===== src/rtl/noc_types.sv =====
// +----------------------------------------------------------------------------+
// | noc_types : shared NoC flit type, requester defaults and FSM encoding      |
// | Revision  : 1.0                                                            |
// +----------------------------------------------------------------------------+
`default_nettype none

package noc_types;

  localparam int FLIT_W = 32;

  typedef logic [FLIT_W-1:0] flit_t;

  localparam int ACK_TIMEOUT_DEF    = 64;
  localparam int BACKOFF_CYCLES_DEF = 8;
  localparam int MAX_RETRIES_DEF    = 4;

  typedef enum logic [2:0] {
    ST_IDLE    = 3'd0,
    ST_REQ     = 3'd1,
    ST_BACKOFF = 3'd2,
    ST_STREAM  = 3'd3,
    ST_DROP    = 3'd4
  } req_state_t;

endpackage

`default_nettype wire


===== src/rtl/node_port.sv =====
// +----------------------------------------------------------------------------+
// | node_port : point-to-point link; upstream drives flit/enable, gets ack/rej |
// | Revision  : 1.0                                                            |
// +----------------------------------------------------------------------------+
`default_nettype none

interface node_port;
  noc_types::flit_t flit;
  logic             enable;
  logic             ack;
  logic             rej;

  modport up   (output flit, output enable, input  ack, input  rej);
  modport down (input  flit, input  enable, output ack, output rej);
endinterface

`default_nettype wire


===== src/rtl/path_requester.sv =====
// +----------------------------------------------------------------------------+
// | path_requester : requests a downstream path with the packet header, retries|
// |                  with backoff on rejection, then streams the payload        |
// | Revision       : 1.0                                                        |
// +----------------------------------------------------------------------------+
`default_nettype none

module path_requester
  import noc_types::*;
#(
  parameter int ACK_TIMEOUT    = ACK_TIMEOUT_DEF,
  parameter int BACKOFF_CYCLES = BACKOFF_CYCLES_DEF,
  parameter int MAX_RETRIES    = MAX_RETRIES_DEF
) (
  input  logic   clk,
  input  logic   rst_n,
  input  flit_t  src_flit,
  input  logic   src_valid,
  input  logic   src_last,
  output logic   src_ready,
  node_port.up   up,
  output logic   busy,
  output logic   err
);

  localparam int TMO_W = $clog2(ACK_TIMEOUT + 1);
  localparam int BO_W  = $clog2(BACKOFF_CYCLES + 1);
  localparam int RTY_W = $clog2(MAX_RETRIES + 1);

  localparam logic [TMO_W-1:0] TMO_LAST = TMO_W'(ACK_TIMEOUT - 1);
  localparam logic [TMO_W-1:0] TMO_MAX  = TMO_W'(ACK_TIMEOUT);
  localparam logic [BO_W-1:0]  BO_LAST  = BO_W'(BACKOFF_CYCLES - 1);
  localparam logic [BO_W-1:0]  BO_MAX   = BO_W'(BACKOFF_CYCLES);
  localparam logic [RTY_W-1:0] RTY_MAX  = RTY_W'(MAX_RETRIES);

  req_state_t       state_q, state_d;
  flit_t            hdr_q, hdr_d;
  logic             hdr_last_q, hdr_last_d;
  logic [TMO_W-1:0] tmo_q, tmo_d;
  logic [BO_W-1:0]  bo_q, bo_d;
  logic [RTY_W-1:0] retry_q, retry_d;
  logic             err_q, err_d;
  // Held low through reset so src_ready only rises on the first clock edge.
  logic             rdy_en_q;

  logic             ready_w;
  logic             enable_w;
  flit_t            flit_w;

  always_comb begin
    state_d    = state_q;
    hdr_d      = hdr_q;
    hdr_last_d = hdr_last_q;
    tmo_d      = tmo_q;
    bo_d       = bo_q;
    retry_d    = retry_q;
    err_d      = 1'b0;
    ready_w    = 1'b0;
    enable_w   = 1'b0;
    flit_w     = '0;

    case (state_q)
      ST_IDLE: begin
        ready_w = rdy_en_q;
        if (src_valid && rdy_en_q) begin
          hdr_d      = src_flit;
          hdr_last_d = src_last;
          retry_d    = '0;
          tmo_d      = '0;
          state_d    = ST_REQ;
        end
      end

      ST_REQ: begin
        enable_w = 1'b1;
        flit_w   = hdr_q;
        if (tmo_q != TMO_MAX) begin
          tmo_d = tmo_q + TMO_W'(1);
        end
        if (up.ack && !up.rej) begin
          if (hdr_last_q) begin
            state_d = ST_IDLE;
          end else begin
            state_d = ST_STREAM;
          end
        end else if (up.rej || (tmo_q == TMO_LAST)) begin
          if (retry_q < RTY_MAX) begin
            retry_d = retry_q + RTY_W'(1);
            bo_d    = '0;
            state_d = ST_BACKOFF;
          end else begin
            err_d = 1'b1;
            if (hdr_last_q) begin
              state_d = ST_IDLE;
            end else begin
              state_d = ST_DROP;
            end
          end
        end
      end

      ST_BACKOFF: begin
        if (bo_q != BO_MAX) begin
          bo_d = bo_q + BO_W'(1);
        end
        if (bo_q == BO_LAST) begin
          tmo_d   = '0;
          state_d = ST_REQ;
        end
      end

      ST_STREAM: begin
        flit_w = src_flit;
        // A mid-stream reject tears the path down before this cycle's flit.
        if (up.rej) begin
          err_d   = 1'b1;
          state_d = ST_DROP;
        end else begin
          ready_w  = 1'b1;
          enable_w = src_valid;
          if (src_valid && src_last) begin
            state_d = ST_IDLE;
          end
        end
      end

      ST_DROP: begin
        ready_w = 1'b1;
        if (src_valid && src_last) begin
          state_d = ST_IDLE;
        end
      end

      default: begin
        state_d = ST_IDLE;
      end
    endcase
  end

  always_ff @(posedge clk or negedge rst_n) begin
    if (!rst_n) begin
      state_q    <= ST_IDLE;
      hdr_q      <= '0;
      hdr_last_q <= 1'b0;
      tmo_q      <= '0;
      bo_q       <= '0;
      retry_q    <= '0;
      err_q      <= 1'b0;
      rdy_en_q   <= 1'b0;
    end else begin
      state_q    <= state_d;
      hdr_q      <= hdr_d;
      hdr_last_q <= hdr_last_d;
      tmo_q      <= tmo_d;
      bo_q       <= bo_d;
      retry_q    <= retry_d;
      err_q      <= err_d;
      rdy_en_q   <= 1'b1;
    end
  end

  assign src_ready = ready_w;
  assign up.enable = enable_w;
  assign up.flit   = flit_w;
  assign busy      = (state_q != ST_IDLE);
  assign err       = err_q;

endmodule

`default_nettype wire


===== src/flat_wrapper.sv =====
// flat-port wrapper written by rule: the top's interface ports become plain ports
module path_requester_flat import noc_types::*;
#(
  parameter int ACK_TIMEOUT    = ACK_TIMEOUT_DEF,
  parameter int BACKOFF_CYCLES = BACKOFF_CYCLES_DEF,
  parameter int MAX_RETRIES    = MAX_RETRIES_DEF
)
  (clk, rst_n, src_flit, src_valid, src_last, src_ready, busy, err, up_flit, up_enable, up_ack, up_rej);
  node_port up_i ();
  input  logic clk;
  input  logic rst_n;
  input  flit_t src_flit;
  input  logic src_valid;
  input  logic src_last;
  output logic src_ready;
  output logic busy;
  output logic err;
  output wire logic [$bits(up_i.flit)-1:0] up_flit;
  output wire logic [$bits(up_i.enable)-1:0] up_enable;
  input wire logic [$bits(up_i.ack)-1:0] up_ack;
  input wire logic [$bits(up_i.rej)-1:0] up_rej;
  assign up_flit = up_i.flit;
  assign up_enable = up_i.enable;
  assign up_i.ack = up_ack;
  assign up_i.rej = up_rej;
  path_requester #(.ACK_TIMEOUT(ACK_TIMEOUT), .BACKOFF_CYCLES(BACKOFF_CYCLES), .MAX_RETRIES(MAX_RETRIES)) u_core (.clk(clk), .rst_n(rst_n), .src_flit(src_flit), .src_valid(src_valid), .src_last(src_last), .src_ready(src_ready), .up(up_i), .busy(busy), .err(err));
endmodule

===== config.mk =====
export PLATFORM = asap7
export DESIGN_NAME = path_requester_flat
export DESIGN_NICKNAME = d
export VERILOG_FILES = /design/src/rtl/noc_types.sv /design/src/rtl/node_port.sv /design/src/rtl/path_requester.sv /design/src/flat_wrapper.sv
export SDC_FILE = /design/constraint.sdc
export NUM_CORES = 1
export LEC_CHECK = 0
export BUFFER_PORTS_ARGS = -buffer_cell BUFx2_ASAP7_75t_R
export CAP_MARGIN = 20
export CORE_MARGIN = 1
export CORE_UTILIZATION = 50
export CORNER = TC
export DETAILED_ROUTE_END_ITERATION = 8
export GPL_ROUTABILITY_DRIVEN = 1
export GPL_TIMING_DRIVEN = 0
export PLACE_DENSITY = 0.77
export SYNTH_ARGS = -nofsm -noshare
export SYNTH_HDL_FRONTEND = slang
export SYNTH_SLANG_ARGS = --single-unit

===== constraint.sdc =====
# times in ps, capacitances in fF
create_clock -name clk -period 300 [get_ports clk]
set_input_delay 30 -clock clk [delete_from_list [all_inputs] [get_ports clk]]
set_output_delay 30 -clock clk [all_outputs]
set_load 10 [all_outputs]

### After elaboration in Yosys (flattened, before gate mapping)

Cells that the tools add are included.

* bits in registers: 52
* bits of input ports: 38
* output and inout port bits: 36

* equality and inequality tests: 16
* $lt $le $gt $ge: 1
* reduce and logical (&&, ||, !) cells: 15
* multiplexer cells: 34
* add/sub/neg operators: 3

Operators with widths (number)
* $pmux W32 S2: 1
* $mux W3: 12
* $mux W7: 3
* $pmux W7 S3: 1
* $mux W4: 4
* $pmux W3 S5: 1
* $ne A2 B1 Y1 const B: 6
* $reduce_and A5 Y1: 2
* $pmux W4 S2: 1
* $add A7 B1 Y7 const B: 1
* $eq A7 B6 Y1 const B: 1
* $ne A7 B7 Y1 const B: 1
* $eq A3 B2 Y1 const B: 2
* $mux W1: 6
* $pmux W3 S2: 1
* $reduce_bool A3 Y1: 2
* $add A4 B1 Y4 const B: 1
* $eq A4 B3 Y1 const B: 1
* $ne A4 B4 Y1 const B: 1
* $pmux W1 S2: 2
* $reduce_and A4 Y1: 1
* $reduce_bool A2 Y1: 2
* $add A3 B1 Y3 const B: 1
* $eq A3 B1 Y1 const B: 1
* 12 further kinds: 14

### Longest topological paths before layout

Gate-level depths: netlist of the first run.

* word-level depth: 5
* mapped depth: 7

### Worst setup path after synthesis of the first run

Ideal clock, no wire load.

* path kind: register -> register
* start: reg u_core.tmo_q[1]
* end: reg u_core.retry_q[1]
* stages on the path, launching flop included: 6
* library setup time: 18.5 ps
* path slack: 8.5 ps
* arrival time: 273.1 ps
* cell sequence: DFFASRHQNx1 > OR4x1 > OR4x1 > OAI21x1 > AND5x1 > OR3x2

* cells in the longest elaborated chain, start to end: 4

Ends and longest elaborated chain
* start, declared: RTL line path_requester.sv:39 `logic [TMO_W-1:0] tmo_q, tmo_d;`
* start signal, assigned: RTL line path_requester.sv:154 `tmo_q <= tmo_d;`
* $eq A7 B6 Y1: RTL line path_requester.sv:86 `end else if (up.rej || (tmo_q == TMO_LAST)) begin`
* $logic_or A1 B1 Y1: RTL line path_requester.sv:86
* $ne A2 B1 Y1 (no line)
* $reduce_and A5 Y1 (no line)
* end signal, assigned: RTL line path_requester.sv:156 `retry_q <= retry_d;`
* end, declared: RTL line path_requester.sv:41 `logic [RTY_W-1:0] retry_q, retry_d;`

Every way passes these cells.
A chain may end at the register's enable or synchronous reset.

### Final worst setup path of the first run

* start: reg u_core.state_q[0]
* end: out up_flit[29]

* cells in the longest elaborated chain, start to end: 2

Ends and longest elaborated chain
* start, declared: RTL line path_requester.sv:36 `req_state_t state_q, state_d;`
* start signal, assigned: RTL line path_requester.sv:151 `state_q <= state_d;`
* $eq A3 B2 Y1 / $eq A3 B1 Y1 (equally long branches): RTL line path_requester.sv:62 `case (state_q)`
* $pmux W32 S2 (*): RTL line path_requester.sv:62
* end, declared: RTL line flat_wrapper.sv:18 `output wire logic [$bits(up_i.flit)-1:0] up_flit;`

Every way passes the cells marked *; elsewhere a longest branch is shown, timed or not.

==> results of run 1 <==
kinds of logic after synthesis:
group,Yosys count,share of synthesized area [%]
compound gates,100,25.9
other cells,1,0.102
simple gates,88,18.9
xor+xnor,1,0.373
flops,52,45.9
buf+inv,74,8.92
where the power goes:
part	switching [W]	internal (W)	total [W]
Sequential	0.0000424	0.000301	0.000343
Combinational	0.000560	0.000464	0.00102
Clock	0.0000666	0.0000320	0.0000985
per-stage QoR:
stage	std cells	power (W)
floorplan	368	0.000974
global placement	509	0.00112
detailed placement	509	0.00112
CTS	557	0.00144
global route	570	0.00151
finish	570	0.00147
synthesized netlist by cell type (4+ instances only):
cell type and instances:
AO21x1_ASAP7_75t_R 41, NAND2x1_ASAP7_75t_R 5, NOR2x1_ASAP7_75t_R 8, OR4x1_ASAP7_75t_R 4, AO32x1_ASAP7_75t_R 5, OR3x1_ASAP7_75t_R 8
DFFASRHQNx1_ASAP7_75t_R 52, OR2x2_ASAP7_75t_R 4, AND2x2_ASAP7_75t_R 35, BUFx2_ASAP7_75t_R 17, AND3x1_ASAP7_75t_R 12, AND4x1_ASAP7_75t_R 5
INVx1_ASAP7_75t_R 56, AO22x1_ASAP7_75t_R 33, OAI21x1_ASAP7_75t_R 4, OA21x2_ASAP7_75t_R 5
worst min-delay path, delay by kind of cell:
family	cells	cell delay (ps)
buffers and inverters	1	16
and+or+nand+nor	1	19
AOI/OAI and AO/OA	1	18
layout make-up:
type                       count  share of cell area [%]
clock inverter                 2                   0.284
tie                           53                    3.76
timing repair buffer         125                    19.5
sequential                    52                    32.0
clock buffer                   6                   0.874
buffer                        18                    3.71
tap                           68                    3.21
inverter                      56                    4.02
multi-input combinational    190                    32.7
flip-flops by register name, summed over array words and instances, names as in the netlist:
| name | cells |
|---|---|
| u_core.hdr_q | 32 |
| u_core.tmo_q | 7 |
| u_core.bo_q | 4 |
| u_core.retry_q | 3 |
| u_core.state_q | 3 |
| u_core.err | 1 |
| u_core.hdr_last_q | 1 |
| u_core.rdy_en_q | 1 |
repair_timing:
item / CTS / global route
hold buffers: 24 / 6
setup buffers: 15 / 6
setup endpoints to repair: 36 / 37
resized for setup: 154 / 15
pin swaps: 3 / 2
endpoints found under the hold margin: 24 / 6
gates cloned: 1 / 1
worst min path at each step:
stage / from / endpoint / slack (ps) / cells after the start
3_3_place_gp: u_core.bo_q[3] / u_core.bo_q[3] / 57 / 1
3_5_place_dp: u_core.bo_q[3] / u_core.bo_q[3] / 57 / 1
6_report: src_flit[4] / u_core.hdr_q[4] / 3 / 3
5_1_grt: src_flit[20] / u_core.hdr_q[20] / 0.1 / 3
4_1_cts: src_flit[27] / u_core.hdr_q[27] / 0.02 / 3
2_1_floorplan: rst_n / u_core.bo_q[0] / 9 / 0
routing by layer:
layer,share of wire (%),GRT usage (%)
M5,3.5,2.45
M6,0,0
M7,0,0
M3,51,19.8
M4,9.2,2.23
M2,36,21.1
==> results.tsv, run 1 <==
stage	metric	value	unit
placed_design	Port Buf Inserts	73	
finish	count of antenna diodes in the layout	0	
routing	remaining design rule violation count	0	
status	result of the run	complete, but fails checks	
routing	total via count after detailed routing	3661	
floorplan	floorplan row count	34	
routing	detailed-routing iteration count for the pre-antenna-repair pass	3	
routing	M3 WL post-DR	504	um
critical_path	most used cell, CP	BUFx6f_ASAP7_75t_R	
synth	top cell type by total area after synthesis	DFFASRHQNx1_ASAP7_75t_R	
synth	#FFs+latches synth	52	
clock_network	clock latency on the worst-skew pair	59	ps
sta	tightest slew margin relative to the limit	28.2	%
global_route	GRT Overall Usage	9.36	%
sta	slew at the pin closest to its max-slew limit	230	ps
routing	via density per instance	6.42	
synth	post-synthesis instance total	316	
synth	fraction of synthesis flops using an asynchronous set or reset pin	100	%
clock_network	total clock sinks	52	
critical_path	type of the setup path with the least slack	flop to output port	
synth	portion of synthesized cell area occupied by the leading cell type	45.9	%
flow_run	Max-Cap Viols	0	
critical_path	startpoint of the most critical setup path	u_core.state_q[0]	
synth	synthesized cell area	43.0	um2
global_route	number of global-route vias before repair	3384	
critical_path	worst r2r path cells	7	
synth	Yosys Warn Count	1	
clock_network	clock tree root driver cell	BUFx2_ASAP7_75t_R	
sta	share of the cycle needed by the critical path after routing	105	%
finish	Filler cells	445	
floorplan	total I/O pin count	74	
floorplan	Die H	11.3	um
placed_design	placed wire-length estimate after detailed placement	659	um
critical_path	capturing instance or port of the critical path	up_flit[29]	
floorplan	Std-Cell Core Area	84.8	um2
sta	Worst Slack Setup Final	-14.1	ps
routing	number of DRC violations after detailed-routing iteration 0	76	
sta	hold violation total from the final report	0	
power_and_ir_drop	IR drop worst, VDD	8.39	mV
critical_path	reg-to-reg setup timing slack	7	ps
placed_design	routability congestion estimate from global placement	0.552	
critical_path	Slowest-stage cell, CP	DFFASRHQNx1_ASAP7_75t_R	
critical_path	crit start category	flop	
critical_path	endpoint of the most critical register-to-register path	u_core.state_q[1]	
sta	Fmax	3.18	GHz
global_route	largest net degree at the start of global routing	53	
finish	most common cell after layout, fill and taps aside	BUFx2_ASAP7_75t_R	
synth	number of distinct library cell variants in the gate-level netlist after synthesis	29	
critical_path	R2R Path Start	u_core.tmo_q[0]	
finish	combined area of the multi-input logic cells	20.2	um2
critical_path	Critical Path Sink Type	output port	
power_and_ir_drop	reported leakage power	53.6	nW
critical_path	CP Cell Sequence	INVx2 > BUFx6f > AND3x4 > BUFx6f > AO22x2 > BUFx6f	
sta	post-route minimum period	314	ps
placed_design	total placed instance area	52.6	um2
sta	max-slew violation count	0	
finish	area occupied by registers	19.7	um2
routing	M4 routed wirelength	91	um
global_route	total gr overflow	0	
critical_path	number of buffers and inverters on the critical path	4	
synth	cell types with the largest area share after synthesis	DFFASRHQNx1_ASAP7_75t_R, AO22x1_ASAP7_75t_R, AO21x1_ASAP7_75t_R, AND2x2_ASAP7_75t_R, INVx1_ASAP7_75t_R	
worst_hold_path	Min-Delay Path Class	input pin to flop	
sta	smallest hold slack	2.71	ps
sta	unrepaired setup endpoints after global routing	true	
floorplan	Initial Util	50.7	%
floorplan	die boundary width	11.3	um
synth	primary flip-flop cell chosen by synthesis mapping	DFFASRHQNx1_ASAP7_75t_R	
global_route	first-pass GRT wire length	1550	um
placed_design	worst setup slack before clock tree synthesis	-12.0	ps
sta	final setup vio count	31	
routing	sum of routed wire length over all layers	984	um
finish	number of nets in the finished design	539	
sta	worst-case clock skew	7.44	ps
clock_network	number of buffers created by CTS	5	
critical_path	family with the most delay on the worst path	buffers and inverters	
clock_network	count of H-tree levels built during CTS	2	
sta	sum of negative setup slack	-369	ps
synth	average cell area after synthesis	0.136	um2
critical_path	cell depth of the worst setup path	6	
clock_network	Clock transition at path regs	47	ps
finish	top library cells by usage in the layout, fill and taps aside	BUFx2_ASAP7_75t_R, INVx1_ASAP7_75t_R, TIEHIx1_ASAP7_75t_R	
clock_network	clock tree from TritonCTS	done	
routing	WL per Instance	1.73	um
critical_path	Arr. time, crit path	284	ps
clock_network	buffer depth of the longest clock path	2	
status	violations in the final reports	setup timing	
critical_path	peak per-stage delay on the critical path	74	ps
routing	post-detailed-route count of antenna-violating nets	0	
critical_path	crit path max fanout	10	
finish	proportion of layout cells with a drive suffix above 1	47.6	%
critical_path	CP Data Required Time	270	ps
power_and_ir_drop	power density relative to cell area	23800	nW/um2
finish	Final Instance Area	61.7	um2
floorplan	full die area	127	um2
finish	area growth from synthesis to layout	43.5	%
finish	Final Core Density	72.8	%
routing	wl on M2	353	um
synth	sequential element share of the synthesized area	45.9	%
No activity file was read; power rests on OpenSTA's default activity.
==> run 2, diff against run 1 <==
Settings changed: SKIP_CTS_REPAIR_TIMING from default to 1.
==> results.tsv, run 2 (synthesized netlist as in run 1, its figures left out) <==
stage	metric	value	unit
sta	max-slew violation count	0	
clock_network	clock tree from TritonCTS	done	
finish	number of nets in the finished design	537	
sta	unrepaired setup endpoints after global routing	true	
global_route	total gr overflow	0	
power_and_ir_drop	net switching component of the power	0.000655	W
power_and_ir_drop	proportion of power drawn by the clock network	7.0	%
worst_hold_path	min-delay src	src_last	
sta	Worst Slack Setup Final	-34.0	ps
critical_path	Arr. time, crit path	304	ps
clock_network	count of H-tree levels built during CTS	2	
power_and_ir_drop	sum of internal, switching and leakage power	0.00142	W
floorplan	total I/O pin count	74	
finish	area growth from synthesis to layout	41.8	%
clock_network	clock tree root driver cell	BUFx2_ASAP7_75t_R	
clock_network	total clock sinks	52	
floorplan	Die H	11.3	um
status	violations in the final reports	setup timing	
placed_design	routability congestion estimate from global placement	0.552	
routing	post-detailed-route count of antenna-violating nets	0	
floorplan	Std-Cell Core Area	84.8	um2
sta	smallest hold slack	1.49	ps
critical_path	crit start category	flop	
clock_network	Clock transition at path regs	49	ps
critical_path	R2R Path Start	u_core.tmo_q[1]	
global_route	largest net degree at the start of global routing	53	
routing	WL per Instance	1.72	um
critical_path	CP Data Required Time	270	ps
critical_path	crit path max fanout	10	
sta	final setup vio count	36	
sta	post-route minimum period	334	ps
sta	Fmax	2.99	GHz
routing	remaining design rule violation count	0	
critical_path	type of the setup path with the least slack	flop to output port	
sta	share of the cycle needed by the critical path after routing	111	%
critical_path	Critical Path Sink Type	output port	
finish	largest registers ranked by flip-flop count	u_core.hdr_q: 32 flops, u_core.tmo_q: 7 flops, u_core.bo_q: 4 flops	
flow_run	Max-Cap Viols	0	
finish	Final Instance Area	61.0	um2
critical_path	reg-to-reg setup timing slack	-7	ps
placed_design	total placed instance area	52.6	um2
routing	number of DRC violations after detailed-routing iteration 0	77	
critical_path	Slowest-stage cell, CP	DFFASRHQNx1_ASAP7_75t_R	
clock_network	number of buffers created by CTS	5	
power_and_ir_drop	IR drop worst, VDD	8.43	mV
power_and_ir_drop	Power Internal	0.000763	W
clock_network	buffer depth of the longest clock path	2	
global_route	first-pass GRT wire length	1410	um
critical_path	endpoint of the most critical register-to-register path	u_core.retry_q[1]	
routing	total via count after detailed routing	3584	
power_and_ir_drop	reported leakage power	51.2	nW
floorplan	full die area	127	um2
floorplan	die boundary width	11.3	um
finish	proportion of layout cells with a drive suffix above 1	42.4	%
global_route	GRT Overall Usage	8.46	%
critical_path	most used cell, CP	BUFx6f_ASAP7_75t_R	
sta	hold violation total from the final report	0	
power_and_ir_drop	power density relative to cell area	23300	nW/um2
sta	tightest slew margin relative to the limit	27.9	%
critical_path	CP Cell Sequence	INVx2 > BUFx3 > AND3x4 > BUFx6f > AO22x1 > BUFx6f	
worst_hold_path	Min-Delay Endpoint	u_core.hdr_last_q	
routing	detailed-routing iteration count for the pre-antenna-repair pass	3	
power_and_ir_drop	Flop pwr share	24.6	%
placed_design	placed wire-length estimate after detailed placement	659	um
finish	top library cells by usage in the layout, fill and taps aside	BUFx2_ASAP7_75t_R, INVx1_ASAP7_75t_R, TIEHIx1_ASAP7_75t_R	
clock_network	clock latency on the worst-skew pair	60	ps
sta	slew at the pin closest to its max-slew limit	231	ps
floorplan	floorplan row count	34	
critical_path	worst r2r path cells	5	
placed_design	Port Buf Inserts	73	
power_and_ir_drop	Switching Fraction	46.2	%
status	result of the run	complete, but fails checks	
sta	worst-case clock skew	6.90	ps
finish	most common cell after layout, fill and taps aside	BUFx2_ASAP7_75t_R	
finish	register bank with the most flops	u_core.hdr_q	
routing	via density per instance	6.31	
worst_hold_path	cell count of the worst hold path	3	
finish	flip-flop count of the largest register after layout	32	
finish	count of antenna diodes in the layout	0	
floorplan	Initial Util	50.7	%
global_route	number of global-route vias before repair	3112	
finish	Final Core Density	71.9	%
worst_hold_path	Min-Delay Path Class	input pin to flop	
power_and_ir_drop	combinational power share	68.4	%
critical_path	peak per-stage delay on the critical path	88	ps
placed_design	worst setup slack before clock tree synthesis	-12.0	ps
routing	sum of routed wire length over all layers	976	um
run 2: layout make-up:
type	count	area, um2
repair buffers	123	11.7
clock buffers	6	0.539
well taps	68	1.98
tie cells	53	2.32
multi-input cells	190	19.8
inverters	56	2.46
clock inverters	2	0.175
flip-flops and latches	52	19.7
plain buffers	18	2.26
fillers	443	23.8
run 2: power by group through the flow:
stage	registers [W]	clock network (W)	logic (W)
after global placement	0.000356	0	0.000763
after floorplan	0.000350	0	0.000624
after CTS	0.000349	0.000100	0.000771
final	0.000349	0.0000997	0.000970
after global routing	0.000353	0.000106	0.00100
after detailed placement	0.000356	0	0.000768
run 2: worst max-delay path by stage:
stage	slack (ps)	start	end	cells after the start
after floorplan	8	u_core.tmo_q[1]	u_core.retry_q[1]	5
after global placement	-11	u_core.state_q[0]	up_flit[1]	6
after detailed placement	-12	u_core.tmo_q[1]	u_core.retry_q[1]	5
after CTS	-84	u_core.state_q[0]	up_flit[1]	6
after global routing	-44	u_core.state_q[0]	up_flit[23]	6
final	-34	u_core.state_q[0]	up_flit[3]	6
run 2: stage by stage:
stage	TNS [ps]	cells
after floorplan	0	368
after CTS	-2667	517
after global routing	-1351	568
final	-1024	568
after detailed placement	-218	509
after global placement	-281	509
run 2: worst max-delay path: cells and delay by family (launching register included):
kind | cells | cell delay, ps
simple gates | 1 | 34
flops | 1 | 88
buf+inv | 4 | 92
compound gates | 1 | 28
run 2: layer usage:
layer / global-route usage [%] / routed length, um / share of wire (%)
M3: 16.7 / 492 / 50
M6: 0 / 0 / 0
M5: 2.41 / 36 / 3.7
M4: 2.45 / 95 / 9.7
M2: 20.0 / 352 / 36
M7: 0 / 0 / 0
==> run 3, diff against run 2 <==
Settings changed: CORE_UTILIZATION 50 to 51, PLACE_DENSITY 0.77 to 0.76.
Clock period 300 ps to 375 ps, I/O delays scaled along.
==> results.tsv, run 3 (synthesized netlist as in run 1, its figures left out) <==
stage	metric	value	unit
floorplan	Initial Util	52.9	%
routing	post-detailed-route count of antenna-violating nets	0	
worst_hold_path	cell count of the worst hold path	3	
floorplan	die boundary width	11.2	um
power_and_ir_drop	Power Internal	0.000506	W
worst_hold_path	Min-Delay Path Class	input pin to flop	
sta	tightest slew margin relative to the limit	29.6	%
sta	unrepaired setup endpoints after global routing	true	
power_and_ir_drop	Flop pwr share	28.1	%
finish	largest registers ranked by flip-flop count	u_core.hdr_q: 32 flops, u_core.tmo_q: 7 flops, u_core.bo_q: 4 flops	
placed_design	Port Buf Inserts	73	
flow_run	Max-Cap Viols	0	
finish	most common cell after layout, fill and taps aside	BUFx2_ASAP7_75t_R	
critical_path	R2R Path Start	u_core.tmo_q[1]	
global_route	first-pass GRT wire length	1420	um
clock_network	count of H-tree levels built during CTS	2	
finish	flip-flop count of the largest register after layout	32	
routing	detailed-routing iteration count for the pre-antenna-repair pass	3	
floorplan	full die area	125	um2
power_and_ir_drop	proportion of power drawn by the clock network	7.5	%
power_and_ir_drop	combinational power share	64.3	%
power_and_ir_drop	power density relative to cell area	18400	nW/um2
floorplan	floorplan row count	33	
sta	share of the cycle needed by the critical path after routing	98.2	%
clock_network	total clock sinks	52	
sta	final setup vio count	0	
clock_network	clock tree from TritonCTS	done	
placed_design	placed wire-length estimate after detailed placement	661	um
sta	Fmax	2.71	GHz
critical_path	worst r2r path cells	5	
critical_path	Critical Path Sink Type	output port	
routing	sum of routed wire length over all layers	881	um
critical_path	reg-to-reg setup timing slack	54	ps
global_route	GRT Overall Usage	8.70	%
power_and_ir_drop	sum of internal, switching and leakage power	0.000992	W
status	result of the run	complete, no violations	
clock_network	clock latency on the worst-skew pair	56	ps
clock_network	Clock transition at path regs	43	ps
placed_design	routability congestion estimate from global placement	0.542	
routing	WL per Instance	1.70	um
routing	number of DRC violations after detailed-routing iteration 0	35	
sta	post-route minimum period	368	ps
finish	Filler cells	452	
finish	count of placed standard cells in the final layout, fillers left out	518	
floorplan	Std-Cell Core Area	81.3	um2
floorplan	Die H	11.2	um
global_route	total gr overflow	0	
routing	total via count after detailed routing	3358	
critical_path	crit path max fanout	10	
power_and_ir_drop	net switching component of the power	0.000486	W
finish	number of nets in the finished design	490	
worst_hold_path	min-delay src	src_flit[17]	
finish	register bank with the most flops	u_core.hdr_q	
critical_path	endpoint of the most critical register-to-register path	u_core.retry_q[1]	
global_route	largest net degree at the start of global routing	53	
clock_network	clock tree root driver cell	BUFx2_ASAP7_75t_R	
global_route	number of global-route vias before repair	3251	
finish	top library cells by usage in the layout, fill and taps aside	BUFx2_ASAP7_75t_R, INVx1_ASAP7_75t_R, TIEHIx1_ASAP7_75t_R	
finish	proportion of layout cells with a drive suffix above 1	34.3	%
critical_path	CP Data Required Time	338	ps
power_and_ir_drop	Switching Fraction	49.0	%
sta	Worst Slack Setup Final	6.66	ps
power_and_ir_drop	IR drop worst, VDD	4.93	mV
critical_path	startpoint of the most critical setup path	u_core.state_q[0]	
critical_path	crit start category	flop	
finish	area growth from synthesis to layout	25.5	%
placed_design	worst setup slack before clock tree synthesis	58.3	ps
routing	via density per instance	6.48	
clock_network	number of buffers created by CTS	5	
routing	remaining design rule violation count	0	
power_and_ir_drop	reported leakage power	38.5	nW
critical_path	Arr. time, crit path	331	ps
placed_design	total placed instance area	52.5	um2
sta	slew at the pin closest to its max-slew limit	225	ps
critical_path	type of the setup path with the least slack	flop to output port	
worst_hold_path	Min-Delay Endpoint	u_core.hdr_q[17]	
clock_network	buffer depth of the longest clock path	2	
finish	Final Instance Area	53.9	um2
sta	worst-case clock skew	5.63	ps
sta	max-slew violation count	0	
finish	count of antenna diodes in the layout	0	
sta	hold violation total from the final report	0	
placed_design	placed cell count	507	
floorplan	total I/O pin count	74	
-- run 3: changes by cell type in the layout (fill, tap and decap cells not counted), moves of 2 or more --
cell / delta
BUFx6f_ASAP7_75t_R: -39
BUFx2_ASAP7_75t_R: -16
BUFx3_ASAP7_75t_R: +14
AO22x1_ASAP7_75t_R: +8
AO22x2_ASAP7_75t_R: -8
AND3x4_ASAP7_75t_R: -2
BUFx12f_ASAP7_75t_R: -2
BUFx4f_ASAP7_75t_R: -2
-- run 3: area by class of cell --
cell class	instances	area (um2)	area share, %
buffer	18	1.40	2.60
inverter	56	2.46	4.57
clock buffer	7	0.642	1.19
sequential	52	19.7	36.6
tie	53	2.32	4.30
tap	66	1.92	3.57
multi-input combinational	189	19.4	36.0
timing repair buffer	77	6.07	11.2
-- run 3: critical path, cell delays in order, from the launching register on --
cell	delay (ps)
DFFASRHQNx1_ASAP7_75t_R	88
INVx2_ASAP7_75t_R	22
AND3x1_ASAP7_75t_R	33
BUFx2_ASAP7_75t_R	35
BUFx2_ASAP7_75t_R	36
AO22x1_ASAP7_75t_R	28
BUFx3_ASAP7_75t_R	31
-- run 3: worst max path at each step --
stage	to	slack (ps)	cells after the start
3_5_place_dp	up_flit[1]	58	6
5_1_grt	up_flit[11]	-6	6
4_1_cts	up_flit[23]	-12	6
6_report	up_flit[11]	7	6
2_1_floorplan	up_flit[10]	82	5
3_3_place_gp	up_flit[11]	58	6
-- run 3: metal layers --
layer | GRT usage, % | vias to the layer above | routed length, um
M1 | - | 1300 | -
M2 | 18.8 | 1805 | 317
M3 | 18.1 | 205 | 427
M4 | 2.47 | 48 | 89
M5 | 3.17 | 0 | 47
M6 | 0 | 0 | 0
M7 | 0 | - | 0
-- run 3: power groups by stage --
stage	logic (W)	registers (W)	clock network, W
floorplan	0.000499	0.000280	0
global placement	0.000610	0.000284	0
detailed placement	0.000614	0.000285	0
CTS	0.000616	0.000279	0.0000769
global route	0.000662	0.000283	0.0000815
finish	0.000638	0.000279	0.0000748
-- run 3: through the flow --
step                setup TNS [ps]  hold WS (ps)  utilization [%]
global placement                 0          56.7             64.6
global route                 -73.3          5.25             66.3
detailed placement               0          56.4             64.6
finish                           0          9.29             66.3
CTS                           -282         -5.91             65.4
floorplan                        0          16.3                -
